$ cat src/rtl/mealy_fsm_engine.sv
// Table-driven Mealy state machine with a loadable transition/output table and a
// conformance checker that counts steps disagreeing with supplied expectations.
module mealy_fsm_engine #(
  parameter int unsigned N_STATES    = 3,
  parameter int unsigned IN_W        = 2,
  parameter int unsigned OUT_W       = 4,
  parameter int unsigned RESET_STATE = 0,
  parameter int unsigned CNT_W       = 8,
  localparam int unsigned SW         = (N_STATES > 2) ? $clog2(N_STATES) : 1
) (
  input  logic                 clk,
  input  logic                 reset,
  input  logic                 cfg_we,
  input  logic [SW+IN_W-1:0]   cfg_addr,
  input  logic [SW-1:0]        cfg_ns,
  input  logic [OUT_W-1:0]     cfg_out,
  input  logic                 step,
  input  logic [IN_W-1:0]      in,
  output logic [SW-1:0]        state,
  output logic [SW-1:0]        next_state,
  output logic [OUT_W-1:0]     out,
  input  logic                 chk_en,
  input  logic [SW-1:0]        exp_ns,
  input  logic [OUT_W-1:0]     exp_out,
  output logic                 mismatch,
  output logic [CNT_W-1:0]     err_cnt,
  output logic                 err_sticky,
  output logic [SW-1:0]        err_state,
  output logic [IN_W-1:0]      err_in,
  output logic                 illegal,
  input  logic                 err_clr
);

  localparam int unsigned AW    = SW + IN_W;
  localparam int unsigned Depth = 1 << AW;
  localparam logic [SW-1:0] RstSt = SW'(RESET_STATE);

  // Table spans the full address space; rows of states >= N_STATES are never written.
  logic [SW-1:0]    tbl_ns_q  [Depth];
  logic [SW-1:0]    tbl_ns_d  [Depth];
  logic [OUT_W-1:0] tbl_out_q [Depth];
  logic [OUT_W-1:0] tbl_out_d [Depth];

  logic [SW-1:0]    state_q, state_d;
  logic [CNT_W-1:0] err_cnt_q, err_cnt_d;
  logic             err_sticky_q, err_sticky_d;
  logic [SW-1:0]    err_state_q, err_state_d;
  logic [IN_W-1:0]  err_in_q, err_in_d;
  logic             illegal_q, illegal_d;

  logic [AW-1:0]    lu_idx;
  logic [SW-1:0]    lu_ns;
  logic             lu_bad;
  logic             cfg_ok;

  assign lu_idx     = {state_q, in};
  assign lu_ns      = tbl_ns_q[lu_idx];
  assign lu_bad     = 32'(lu_ns) >= N_STATES;
  assign next_state = lu_bad ? RstSt : lu_ns;
  assign out        = tbl_out_q[lu_idx];
  assign cfg_ok     = 32'(cfg_addr[AW-1:IN_W]) < N_STATES;
  assign mismatch   = step & chk_en & ((next_state != exp_ns) | (out != exp_out));

  always_comb begin
    tbl_ns_d  = tbl_ns_q;
    tbl_out_d = tbl_out_q;
    if (cfg_we && cfg_ok) begin
      tbl_ns_d[cfg_addr]  = cfg_ns;
      tbl_out_d[cfg_addr] = cfg_out;
    end
  end

  always_comb begin
    state_d      = step ? next_state : state_q;
    err_cnt_d    = err_cnt_q;
    err_sticky_d = err_sticky_q;
    err_state_d  = err_state_q;
    err_in_d     = err_in_q;
    illegal_d    = illegal_q;
    if (err_clr) begin
      // Clear takes priority over a coincident mismatch or illegal lookup.
      err_cnt_d    = '0;
      err_sticky_d = 1'b0;
      err_state_d  = '0;
      err_in_d     = '0;
      illegal_d    = 1'b0;
    end else begin
      if (mismatch) begin
        if (err_cnt_q != '1) begin
          err_cnt_d = err_cnt_q + CNT_W'(1);
        end
        if (!err_sticky_q) begin
          err_state_d = state_q;
          err_in_d    = in;
        end
        err_sticky_d = 1'b1;
      end
      if (step && lu_bad) begin
        illegal_d = 1'b1;
      end
    end
  end

  always_ff @(posedge clk) begin
    if (reset) begin
      for (int i = 0; i < int'(Depth); i++) begin
        tbl_ns_q[i]  <= RstSt;
        tbl_out_q[i] <= '0;
      end
      state_q      <= RstSt;
      err_cnt_q    <= '0;
      err_sticky_q <= 1'b0;
      err_state_q  <= '0;
      err_in_q     <= '0;
      illegal_q    <= 1'b0;
    end else begin
      tbl_ns_q     <= tbl_ns_d;
      tbl_out_q    <= tbl_out_d;
      state_q      <= state_d;
      err_cnt_q    <= err_cnt_d;
      err_sticky_q <= err_sticky_d;
      err_state_q  <= err_state_d;
      err_in_q     <= err_in_d;
      illegal_q    <= illegal_d;
    end
  end

  assign state      = state_q;
  assign err_cnt    = err_cnt_q;
  assign err_sticky = err_sticky_q;
  assign err_state  = err_state_q;
  assign err_in     = err_in_q;
  assign illegal    = illegal_q;

endmodule

$ cat config.mk
export PLATFORM = ihp-sg13g2
export DESIGN_NAME = mealy_fsm_engine
export DESIGN_NICKNAME = d
export VERILOG_FILES = /design/src/rtl/mealy_fsm_engine.sv
export SDC_FILE = /design/constraint.sdc
export NUM_CORES = 1
export LEC_CHECK = 0
export ABC_AREA = 1
export BUFFER_PORTS_ARGS = -buffer_cell sg13g2_buf_4
export CAP_MARGIN = 20
export CORE_ASPECT_RATIO = 1.75
export CORE_UTILIZATION = 60
export CTS_CLUSTER_DIAMETER = 200
export DETAILED_ROUTE_END_ITERATION = 16
export HOLD_SLACK_MARGIN = 0.06
export PLACE_DENSITY = 0.84
export SLEW_MARGIN = 20
export SYNTH_ARGS = -nofsm -noshare
export SYNTH_HDL_FRONTEND = slang
export SYNTH_SLANG_ARGS = --single-unit
$ cat constraint.sdc
create_clock -name clk -period 3.4 [get_ports clk]
set_input_delay 1.02 -clock clk [delete_from_list [all_inputs] [get_ports clk]]
set_output_delay 1.02 -clock clk [all_outputs]
set_load 0.02 [all_outputs]
# == Yosys cells after proc, flatten, opt, wreduce, memory -nomap -nowiden ==
# Index checks and enable logic that the tools add are counted.
# word_totals
ff_bits,112
memories,0
in_bits,24
mem_bits_ro,0
elab_cells,72
latch_bits,0
mem_bits_rw,0
out_inout_bits,23
# op_classes
bitwise_logic,6
n_addsub,1
n_shift,0
mux,13
div_mod_pow,0
n_mul,0
n_eq_ne,3
reduce_logical,6
magnitude_cmp,5
# op_table
operator,count
$bwmux 64,1
$bwmux 32,1
$bmux 4 s4,1
$demux 4 s4,1
$mux 4,3
$ge 5x5->1 const B,2
$not 4->5,2
$add 8x1->8 const B,1
$bmux 2 s4,1
$demux 2 s4,1
$mux 2,4
$ne 8x8->1 const B,1
$lt 5x1->1 const B,1
$ne 4x4->1,1
$reduce_and 2->1,2
$logic_and 1x1->1,3
$and 1x1->1,2
$ge 2x2->1 const B,1
$lt 2x2->1 const B,1
$ne 2x2->1,1
$reduce_or 2->1,1
$not 1->1,1
$or 1x1->1,1

# == Depth between registers and ports, before layout ==
# Gate-level depths: netlist (run 1).
# depth
depth_word,10
depth_mapped,18
depth_no_buf,16

# == Worst setup path before layout (run 1) ==
# Ideal clock, no wire load.
# synth_timing
path_type,input-to-output
from,input in[0]
to,output mismatch
path_slack_ps,461
n_path_buf,3
path_stages,11
required_ps,2380
arrival_ps,1919
cell_sequence,buf_8 buf_16 buf_16 o21ai_1 nand3_1 nand2_1 nand3_1 nand2_2 nand2_2 nor2_2 a21oi_2
# synth_between
elab_chain_cells,9
elab_cells_between_ends,13
cone_classes,order compare (1); eq/ne (2); mux (7); bitwise (3)
# synth_lines
element,line_no,source
start: declaration,18,"input logic [IN_W-1:0] in,"
$not 4->5 (not written as such) (*),"57, 60",
$bmux 2 s4,57,assign lu_ns = tbl_ns_q[lu_idx];
$mux 2 (not written as such) (2 in series),57,
$ge 2x2->1,58,assign lu_bad = 32'(lu_ns) >= N_STATES;
$mux 2,59,assign next_state = lu_bad ? RstSt : lu_ns;
$ne 2x2->1,62,assign mismatch = step & chk_en & ((next_state != exp_ns) | (out != exp_out));
$or 1x1->1 (*),62,
$and 1x1->1 (*),62,
end: declaration,25,"output logic mismatch,"
# Mark *: on every way between the ends. The rest lies on a longest branch, timed or not. The select of a mux whose other input is x is not followed.

# == Final worst setup path (run 1) ==
# Ends and elaborated chain as after synthesis.

==> results of run 1 <==
how the worst max path moves through the flow:
stage	to	slack (ns)	start
floorplan	mismatch	0.46	in[0]
global placement	mismatch	0.26	in[1]
detailed placement	mismatch	0.23	in[0]
CTS	mismatch	0.22	in[0]
global route	mismatch	0.09	in[0]
finish	mismatch	0.21	in[0]
stage by stage:
step           instances  util, %  power, W  setup WS, ns
4_1_cts              823     73.2   0.00270         0.219
6_report             823     73.2   0.00269         0.205
3_5_place_dp         798     68.0   0.00166         0.229
5_1_grt              823     73.2   0.00276        0.0930
3_3_place_gp         798     68.0   0.00166         0.260
2_1_floorplan        739        -   0.00161         0.461
Yosys cell counts, drive strengths merged (4+ instances only):
cell type and instances:
nor2 35, a21oi 99, nand4 5, o21ai 84, nor3 4, nand2 114, buf 43, inv 99
nand3 65, dfrbpq 88, nand2b 5
worst min-delay path, stage by stage, from the launching register on:
cell	delay (ns)
dfrbpq_1	0.16
inv_1	0.04
a21oi_1	0.05
power by group:
part / total (W) / switching, W / internal (W)
clock network: 0.00103 / 0.000321 / 0.000711
registers: 0.00144 / 0.00000957 / 0.00143
logic: 0.000217 / 0.000141 / 0.0000760
state kept, by name, indices dropped and copies added (netlist names):
signal and cells:
err_sticky 1, state 2, tbl_out_q 48, illegal 1
err_in 2, tbl_ns_q 24, err_state 2, err_cnt 8
layout make-up:
cell class,count,area [sq um],share of cell area [%]
sequential,88,4310,38.5
inverter,99,590,5.27
multi-input combinational,421,3780,33.8
timing repair buffer,102,1080,9.66
clock buffer,17,749,6.69
tie,88,639,5.70
clock inverter,8,43.5,0.389
cell families after synthesis:
kind of cell,Yosys count,share of synthesized area (%)
simple gates,234,21.9
compound gates,186,18.3
buf+inv,142,13.5
flops,88,46.0
xor+xnor,1,0.155
other cells,1,0.0775
layer usage:
metal	part of all wire, %	global-route usage (%)	vias to the layer above
Metal4	10	1.46	0
Metal5	0	0	-
Metal3	34	12.4	214
Metal2	55	28.8	2062
Metal1	-	-	2442
cell usage in the layout (no fill, tap or decap):
cell type,netlist,routed
nand4_1,5,5
a21o_1,3,3
buf_16,6,16
nor2b_1,3,3
inv_2,2,2
tiehi,1,88
inv_4,1,1
nand3_1,65,65
nor2_2,15,15
buf_2,0,4
inv_1,94,102
nand2_2,37,37
dfrbpq_1,88,88
or2_1,1,1
nand2b_1,4,4
buf_4,3,46
and2_1,2,2
nor3_1,4,4
o21ai_1,84,84
a21oi_1,96,96
inv_8,1,1
buf_8,7,1
inv_16,1,1
nor2_1,20,20
xnor2_1,1,1
nand2b_2,1,1
nand2_1,77,77
buf_1,27,52
a21oi_2,3,3
==> metrics.md, run 1 <==
| Metric | Value |
|---|---|
| Drt pass-1 iters | `5` |
| Initial antenna violation count | `0` |
| Metal2 WL | `10100 um` |
| Hold endpoint | `tbl_out_q[38]` |
| Die Area | `between 20000 and 30000 sq um` |
| Cts bufs inserted | `17` |
| Placer Congestion | `0.491` |
| PD cells | `240 nW/um^2` |
| Netlist cell types | `28` |
| Htree depth | `4` |
| # fillers | `739` |
| Worst Path Max Fanout | `8` |
| Root Buffer | `buf_8` |
| Hold Vio Cnt, Final | `0` |
| Final-report max-slew violation count | `0` |
| RSZ-0062 raised after global routing | `no` |
| P_leak | `321 nW` |
| I/O Buffers | `46` |
| # IOs | `47` |
| Number of gates resized after CTS | `0` |
| N_taps | `0` |
| DP Area | `10400 sq um` |
| Hold Startpoint | `tbl_out_q[38]` |
| CTS Sinks | `88` |
| TritonCTS clock tree | `built` |
| Global Route Usage Sum | `10.2%` |
| Critical Path End Type | `primary output` |
| Cell count along the critical path | `13` |
| Share of layout cells above drive strength 1 | `15.6%` |
| Slew headroom | `between 80% and 90%` |
| Area growth syn-to-layout | `19.5%` |
| Reg-to-Reg End | `err_cnt[5]` |
| Residual DRC | `0` |
| Max clock buf depth | `2` |
| Setup TNS | `0 ns` |
| Vias per inst | `approximately 5.7` |
| Fin Hold WS | `0.288 ns` |
| Cts hold-fix bufs | `0` |
| DRT antenna net count | `0` |
| Worst path cell trace | `buf_4 > buf_2 > buf_1 > a21oi_2 > o21ai_1 > nand3_1 > nand2_1 > nand3_1 > nand2_2 > nand2_2 > nor2_2 > a21oi_2 > buf_4` |
| WP buf/inv | `4` |
| Worst endpoint required time | `approximately 2.4 ns` |
| Status | `finished with violations` |
| Metal4 WL | `1860 um` |
| Fin crit share | `94.0%` |
| Die H | `200 um` |
| Detail Placement HPWL | `14700 um` |
| Max incr delay on CP | `0.14 ns` |
| Synth area leader | `dfrbpq_1` |
| Starting Density | `61.3%` |
| Clk Latency, worst-skew pair | `~0.3 ns` |
| Top-area cell type share of the netlist area | `approximately 46%` |
| Initial drt markers | `443` |
| Critical R2R Launch | `state[0]` |
| Final setup vio count | `0` |
| Vias after detailed routing | `around 4700` |
| Nets@finish | `841` |
| First-pass GRT wire length | `around 29000 um` |
| Post-route cell area | `between 10000 and 15000 sq um` |
| Gate Count Post-Synth | `652` |
| Max-fanout violation count | `1` |
| Ys Warns | `1` |
| Fin crit period | `approximately 3.2 ns` |
| Avg Inst Size Synth | `14.4 sq um` |
| CP top delay family | `simple AND/OR/NAND/NOR gates` |
| Postcts setup bufs | `0` |
| Register area share after synthesis | `46.0%` |
| FF+latch count, synth | `88` |
| Worst EP arrival | `2.17 ns` |
| Metal3 wire length | `6310 um` |
| CTS clk-pin slew, worst paths | `approximately 0.030 ns` |
| Fmax | `around 310 MHz` |
| Top FF cell, synth | `dfrbpq_1` |
| Die X | `roughly 130 um` |
| Violations in the final reports | `max-fanout violations` |
| Worst vdd ir | `roughly 2.8 mV` |
| Mapped Area | `between 9000 and 10000 sq um` |
| R2r worst-path depth | `18` |
| Top post-synthesis cells by area | `dfrbpq_1, a21oi_1, o21ai_1` |
| Core area | `15300 sq um` |
| Per-cell routed wire length | `22.2 um` |
| Overflow after GRT | `0` |
| Final wirelength | `18300 um` |
| R2R setup slack | `between 1 and 1.5 ns` |
| Slew of the pin with the lowest slew margin | `0.355 ns` |
| CP max-delay cell | `buf_1` |
| Rows | `43` |
| Antenna fix cells | `0` |
| Critical path launch point type | `input pin` |
| Vias in the first global route | `roughly 4500` |
| Maxcap violations | `0` |
| Hold Path Depth | `2` |
| Critical path class | `input pin to primary output` |
| Fin Clk Skew | `0.00403 ns` |
| Largest net degree at the start of global routing | `17` |
| HP Class | `flip-flop to flip-flop` |
Power figures use the tool's default switching activity.
==> run 2, diff against run 1 <==
--- a/config.mk
+++ b/config.mk
@@ -10,6 +10,7 @@
 export CAP_MARGIN = 20
 export CORE_ASPECT_RATIO = 1.75
 export CORE_UTILIZATION = 60
+export CTS_BUF_LIST = sg13g2_buf_8
 export CTS_CLUSTER_DIAMETER = 200
 export DETAILED_ROUTE_END_ITERATION = 16
 export HOLD_SLACK_MARGIN = 0.06
==> metrics.md, run 2 (synthesis gave the netlist of run 1 again) <==
| Metric | Value |
|---|---|
| Worst EP arrival | `2.17 ns (about the same)` |
| Postcts setup bufs | `0 (unchanged)` |
| DP Cell Count | `798 (unchanged)` |
| Largest net degree at the start of global routing | `17 (unchanged)` |
| Number of gates resized after CTS | `0 (unchanged)` |
| Vias per inst | `5.83 (+1.8%)` |
| Combinational power share | `9.4% (+1.3 points)` |
| NetSw | `0.000415 W (-12%)` |
| CTS clk-pin slew, worst paths | `0.03 ns (about the same)` |
| Slew headroom | `85.1% (-0.74 points)` |
| Most flop-heavy register | `tbl_out_q` |
| Hold Vio Cnt, Final | `0 (unchanged)` |
| CTS Sinks | `88 (unchanged)` |
| Starting Density | `61.3% (unchanged)` |
| Area growth syn-to-layout | `15.8%` |
| Vias in the first global route | `4482 (-0.62%)` |
| Core area | `15300 sq um (unchanged)` |
| Critical Path End Type | `primary output` |
| Residual DRC | `0 (unchanged)` |
| Flop pwr share | `62.8% (+9.2 points)` |
| CP top delay family | `simple AND/OR/NAND/NOR gates` |
| Cts bufs inserted | `17 (unchanged)` |
| Final wirelength | `18100 um (-1.3%)` |
| Most common cell after layout, fill and taps aside | `inv_1` |
| Vias after detailed routing | `4802 (+1.8%)` |
| PD cells | `211 nW/um^2 (-12%)` |
| Nets@finish | `841 (unchanged)` |
| Violations in the final reports | `max-fanout violations` |
| CP max-delay cell | `buf_1` |
| Critical path class | `input pin to primary output` |
| Clock power frac | `27.8% (-11 points)` |
| Switch share | `18.1% (+0.61 points)` |
| Max-fanout violation count | `1 (unchanged)` |
| P_leak | `328 nW (+2.2%)` |
| Clk Latency, worst-skew pair | `0.23 ns (-0.07 ns)` |
| N_taps | `0 (unchanged)` |
| Antenna fix cells | `0 (unchanged)` |
| Most frequent cells in the layout | `inv_1, a21oi_1, dfrbpq_1, tiehi, o21ai_1` |
| Global Route Usage Sum | `10.0% (-0.16 points)` |
| Per-cell routed wire length | `21.9 um (-1.3%)` |
| Drt pass-1 iters | `5 (unchanged)` |
| P_int | `0.00188 W (-15%)` |
| # fillers | `784 (+6.1%)` |
| First-pass GRT wire length | `28500 um (-1.4%)` |
| Final setup vio count | `0 (unchanged)` |
| Rows | `43 (unchanged)` |
| Status | `finished with violations` |
| Number of flip-flops in the largest register | `48 (unchanged)` |
| Worst endpoint required time | `2.38 ns (about the same)` |
| Maxcap violations | `0 (unchanged)` |
| WP buf/inv | `4 (unchanged)` |
| Slew of the pin with the lowest slew margin | `0.374 ns (+0.0186 ns)` |
| Fin crit period | `3.19 ns (-0.00252 ns)` |
| Die X | `129 um (unchanged)` |
| Setup TNS | `0 ns (unchanged)` |
| Placer Congestion | `0.491 (unchanged)` |
| Fin Clk Skew | `0.00587 ns (+0.00184 ns)` |
| # IOs | `47 (unchanged)` |
| Share of layout cells above drive strength 1 | `15.6% (unchanged)` |
| Root Buffer | `buf_8` |
| Die Area | `25900 sq um (unchanged)` |
| I/O Buffers | `46 (unchanged)` |
| Critical path launch point type | `input pin` |
| Detail Placement HPWL | `14700 um (unchanged)` |
| Worst path cell trace | `buf_4 > buf_2 > buf_1 > a21oi_2 > o21ai_1 > nand3_1 > nand2_1 > nand3_1 > nand2_2 > nand2_2 > nor2_2 > a21oi_2 > buf_4` |
| Initial antenna violation count | `0 (unchanged)` |
| Post-route insts no fill | `823 (unchanged)` |
| Final-report max-slew violation count | `0 (unchanged)` |
| Initial drt markers | `415 (-6.3%)` |
| Max clock buf depth | `2 (unchanged)` |
| Htree depth | `4 (unchanged)` |
| Die H | `200 um (unchanged)` |
| Fmax | `313 MHz (about the same)` |
| RSZ-0062 raised after global routing | `no` |
| HP Class | `flip-flop to flip-flop` |
| Worst Path Max Fanout | `8 (unchanged)` |
| Fin crit share | `93.9% (about the same)` |
| TritonCTS clock tree | `built` |
| Max incr delay on CP | `0.14 ns (about the same)` |
| DRT antenna net count | `0 (unchanged)` |
| Fin Hold WS | `0.288 ns (-0.0000220 ns)` |
| Overflow after GRT | `0 (unchanged)` |
| Cts hold-fix bufs | `0 (unchanged)` |
| Worst vdd ir | `3.85 mV (+36%)` |
## run 2: cell types whose count changed in the layout (fill, tap and decap cells not counted)
cell    before  now
buf_16      16    0
buf_8        1   17
## run 2: worst min-delay path: cells and delay by family (launching register included)
family | cells | cell delay (ns)
AO/OA/AOI/OAI | 1 | 0.05
buffers and inverters | 1 | 0.04
flip-flops | 1 | 0.17
## run 2: power groups by stage
stage | combinational (W) | clock (W) | sequential, W
floorplan | 0.000160 | 0 | 0.00145
global placement | 0.000206 | 0 | 0.00145
detailed placement | 0.000211 | 0 | 0.00145
CTS | 0.000213 | 0.000645 | 0.00144
global route | 0.000239 | 0.000682 | 0.00144
finish | 0.000215 | 0.000638 | 0.00144
## run 2: per-layer routing
layer   up-vias  global-route usage [%]  routed length (um)
Metal5        -                       0                   0
Metal4        0                    1.16                1920
Metal3      275                    12.4                6310
Metal2     2088                    28.4                9830
Metal1     2439                       -                   -
## run 2: path summary, 6_finish.rpt
path,endpoint,cells after the start,slack (ns),startpoint
max,mismatch,13,0.21,in[0]
min,tbl_out_q[29],2,0.29,tbl_out_q[29]
max reg2reg,err_cnt[5],18,1.22,state[0]
min reg2reg,tbl_out_q[29],2,0.29,tbl_out_q[29]
## run 2: cell type report
class / count / area, sq um / area share (%)
tie cells: 88 / 639 / 5.89
inverters: 99 / 590 / 5.43
clock buffers: 17 / 401 / 3.70
clock inverters: 8 / 43.5 / 0.401
multi-input cells: 421 / 3780 / 34.9
flip-flops and latches: 88 / 4310 / 39.7
repair buffers: 102 / 1080 / 9.97
## run 2: through the flow
stage                     setup WS, ns  utilization [%]  area (sq um)  power [W]
after floorplan                  0.461                -         10000    0.00161
after global placement           0.260             68.0         10400    0.00166
after detailed placement         0.229             68.0         10400    0.00166
after CTS                        0.220             71.0         10900    0.00230
after global routing            0.0992             71.0         10900    0.00236
final                            0.208             71.0         10900    0.00229
==> run 3, diff against run 2 <==
--- a/config.mk
+++ b/config.mk
@@ -15,6 +15,7 @@
 export DETAILED_ROUTE_END_ITERATION = 16
 export HOLD_SLACK_MARGIN = 0.06
 export PLACE_DENSITY = 0.84
+export SETUP_SLACK_MARGIN = 0.3
 export SLEW_MARGIN = 20
 export SYNTH_ARGS = -nofsm -noshare
 export SYNTH_HDL_FRONTEND = slang
==> metrics.md, run 3 (synthesis gave the netlist of run 1 again) <==
| Metric | Value |
|---|---|
| Status | `finished with violations` |
| Violations in the final reports | `max-fanout violations` |
| Die H | `200 um (unchanged)` |
| Root Buffer | `buf_8` |
| Global Route Usage Sum | `10.1% (+0.044 points)` |
| Critical path launch point type | `input pin` |
| DRT antenna net count | `0 (unchanged)` |
| Fin Hold WS | `0.288 ns (+0.0000890 ns)` |
| HP Class | `flip-flop to flip-flop` |
| Critical Path End Type | `primary output` |
| Die X | `129 um (unchanged)` |
| Fmax | `324 MHz (+3.5%)` |
| Slew of the pin with the lowest slew margin | `0.349 ns (-0.0244 ns)` |
| Setup crit end | `mismatch` |
| Area growth syn-to-layout | `18.7%` |
| Hold Vio Cnt, Final | `0 (unchanged)` |
| Max incr delay on CP | `0.12 ns (-0.02 ns)` |
| Largest net degree at the start of global routing | `17 (unchanged)` |
| Worst endpoint required time | `2.38 ns (about the same)` |
| Fin crit share | `90.7% (-3.2 points)` |
| Slew headroom | `86.1% (+0.97 points)` |
| Fin crit period | `3.08 ns (-0.109 ns)` |
| Worst path cell trace | `buf_16 > buf_8 > buf_2 > a21oi_1 > nand2b_1 > nand3_1 > nand2_2 > nand2_2 > nand2_2 > nand2_2 > nor2_2 > a21oi_2 > buf_8` |
| Max-fanout violation count | `1 (unchanged)` |
| N_taps | `0 (unchanged)` |
| Setup TNS | `0 ns (unchanged)` |
| Max clock buf depth | `2 (unchanged)` |
| # IOs | `47 (unchanged)` |
| I/O Buffers | `46 (unchanged)` |
| TritonCTS clock tree | `built` |
| Final setup vio count | `0 (unchanged)` |
| RSZ-0062 raised after global routing | `yes` |
| Worst vdd ir | `3.26 mV (-15%)` |
| Fin Clk Skew | `0.00715 ns (+0.00128 ns)` |
| Vias in the first global route | `4515 (+0.74%)` |
| Final wirelength | `18300 um (+1.4%)` |
| Critical path class | `input pin to primary output` |
| Most common cell after layout, fill and taps aside | `inv_1` |
| Rows | `43 (unchanged)` |
| Worst Path Max Fanout | `8 (unchanged)` |
| Most frequent cells in the layout | `inv_1, a21oi_1, dfrbpq_1, tiehi, o21ai_1` |
| Die Area | `25900 sq um (unchanged)` |
| Drt pass-1 iters | `5 (unchanged)` |
| Clk Latency, worst-skew pair | `0.23 ns (about the same)` |
| R2r worst-path depth | `18 (unchanged)` |
| CTS clk-pin slew, worst paths | `0.03 ns (about the same)` |
| Htree depth | `4 (unchanged)` |
| Initial antenna violation count | `0 (unchanged)` |
| Worst EP arrival | `2.06 ns (-0.11 ns)` |
| Maxcap violations | `0 (unchanged)` |
| Crit path launch | `in[0]` |
| Starting Density | `61.3% (unchanged)` |
| Hold Startpoint | `tbl_out_q[29]` |
| Most flop-heavy register | `tbl_out_q` |
| WP buf/inv | `4 (unchanged)` |
| CP top delay family | `simple AND/OR/NAND/NOR gates` |
| Residual DRC | `0 (unchanged)` |
| Cell mode on critical path | `nand2_2` |
| First-pass GRT wire length | `28700 um (+0.61%)` |
| CTS Sinks | `88 (unchanged)` |
| P_leak | `324 nW (-1.2%)` |
| Cell count along the critical path | `13 (unchanged)` |
| Nets@finish | `853 (+1.4%)` |
| Metal4 WL | `1880 um (-2.1%)` |
| Number of flip-flops in the largest register | `48 (unchanged)` |
| Share of layout cells above drive strength 1 | `16.8% (+1.2 points)` |
| Initial drt markers | `391 (-5.8%)` |
| Per-cell routed wire length | `21.9 um (about the same)` |
| Reg-to-Reg End | `err_cnt[5]` |
| Cts hold-fix bufs | `0 (unchanged)` |
| Antenna fix cells | `0 (unchanged)` |
| Overflow after GRT | `0 (unchanged)` |
| Metal2 WL | `10100 um (+2.8%)` |
| Cts bufs inserted | `17 (unchanged)` |
| PD cells | `208 nW/um^2 (-1.7%)` |
| Detail Placement HPWL | `14700 um (unchanged)` |
| Metal3 wire length | `6330 um (+0.22%)` |
| Vias per inst | `5.78 (-0.90%)` |
| Placer Congestion | `0.491 (unchanged)` |
| CP max-delay cell | `nand3_1` |
| R2R setup slack | `1.21 ns (about the same)` |
| Core area | `15300 sq um (unchanged)` |
| Final-report max-slew violation count | `0 (unchanged)` |
| Critical R2R Launch | `state[0]` |
| Vias after detailed routing | `4828 (+0.54%)` |
run 3: cell types whose count changed in the layout (fill, tap and decap cells not counted), sizes merged:
cell	before	now
buf	119	131
run 3: area by class of cell:
| class | count | area [sq um] |
|---|---|---|
| Clock buffer | 17 | 401 |
| Clock inverter | 8 | 43.5 |
| Fill cell | 737 | 4170 |
| Inverter | 99 | 593 |
| Multi-Input combinational cell | 421 | 3790 |
| Sequential cell | 88 | 4310 |
| Tie cell | 88 | 639 |
| Timing Repair Buffer | 114 | 1340 |
run 3: routing by layer:
metal   share of wire, %  vias to the layer above  global-route usage, %
Metal1                 -                     2463                      -
Metal5             0.038                        -                      0
Metal4                10                        2                   1.26
Metal3                35                      261                   12.3
Metal2                55                     2102                   28.5
run 3: tightest hold or removal path: cells and delay by family (launching register included):
family,cells,cell delay (ns)
flip-flops,1,0.17
buffers and inverters,1,0.04
AO/OA/AOI/OAI,1,0.05
run 3: stage by stage:
stage / instance area, sq um / util (%) / total power, W / setup slack [ns] / instances
2_1_floorplan: 10000 / - / 0.00161 / 0.461 / 739
3_3_place_gp: 10400 / 68.0 / 0.00166 / 0.260 / 798
3_5_place_dp: 10400 / 68.0 / 0.00166 / 0.229 / 798
4_1_cts: 10900 / 71.5 / 0.00230 / 0.302 / 828
5_1_grt: 11100 / 72.7 / 0.00238 / 0.239 / 835
6_report: 11100 / 72.7 / 0.00231 / 0.316 / 835
run 3: where the power goes:
part / internal [W] / switching (W)
Sequential: 0.00143 / 0.00000950
Clock: 0.000371 / 0.000264
Combinational: 0.0000907 / 0.000144
Total: 0.00189 / 0.000418
run 3: what timing repair did:
action / in CTS / in global routing
resized for setup: 11 / 17
endpoints found under the setup margin: 1 / 2
gates cloned: 0 / 0
pin swaps: 5 / 14
setup buffers: 5 / 7
run 3: worst min path at each step:
stage | end | slack (ns) | cells after the start
after floorplan | tbl_out_q[43] | 0.27 | 2
after global placement | tbl_out_q[22] | 0.28 | 2
after detailed placement | tbl_ns_q[25] | 0.28 | 2
after CTS | tbl_ns_q[25] | 0.29 | 2
after global routing | tbl_ns_q[25] | 0.30 | 2
final | tbl_out_q[29] | 0.29 | 2
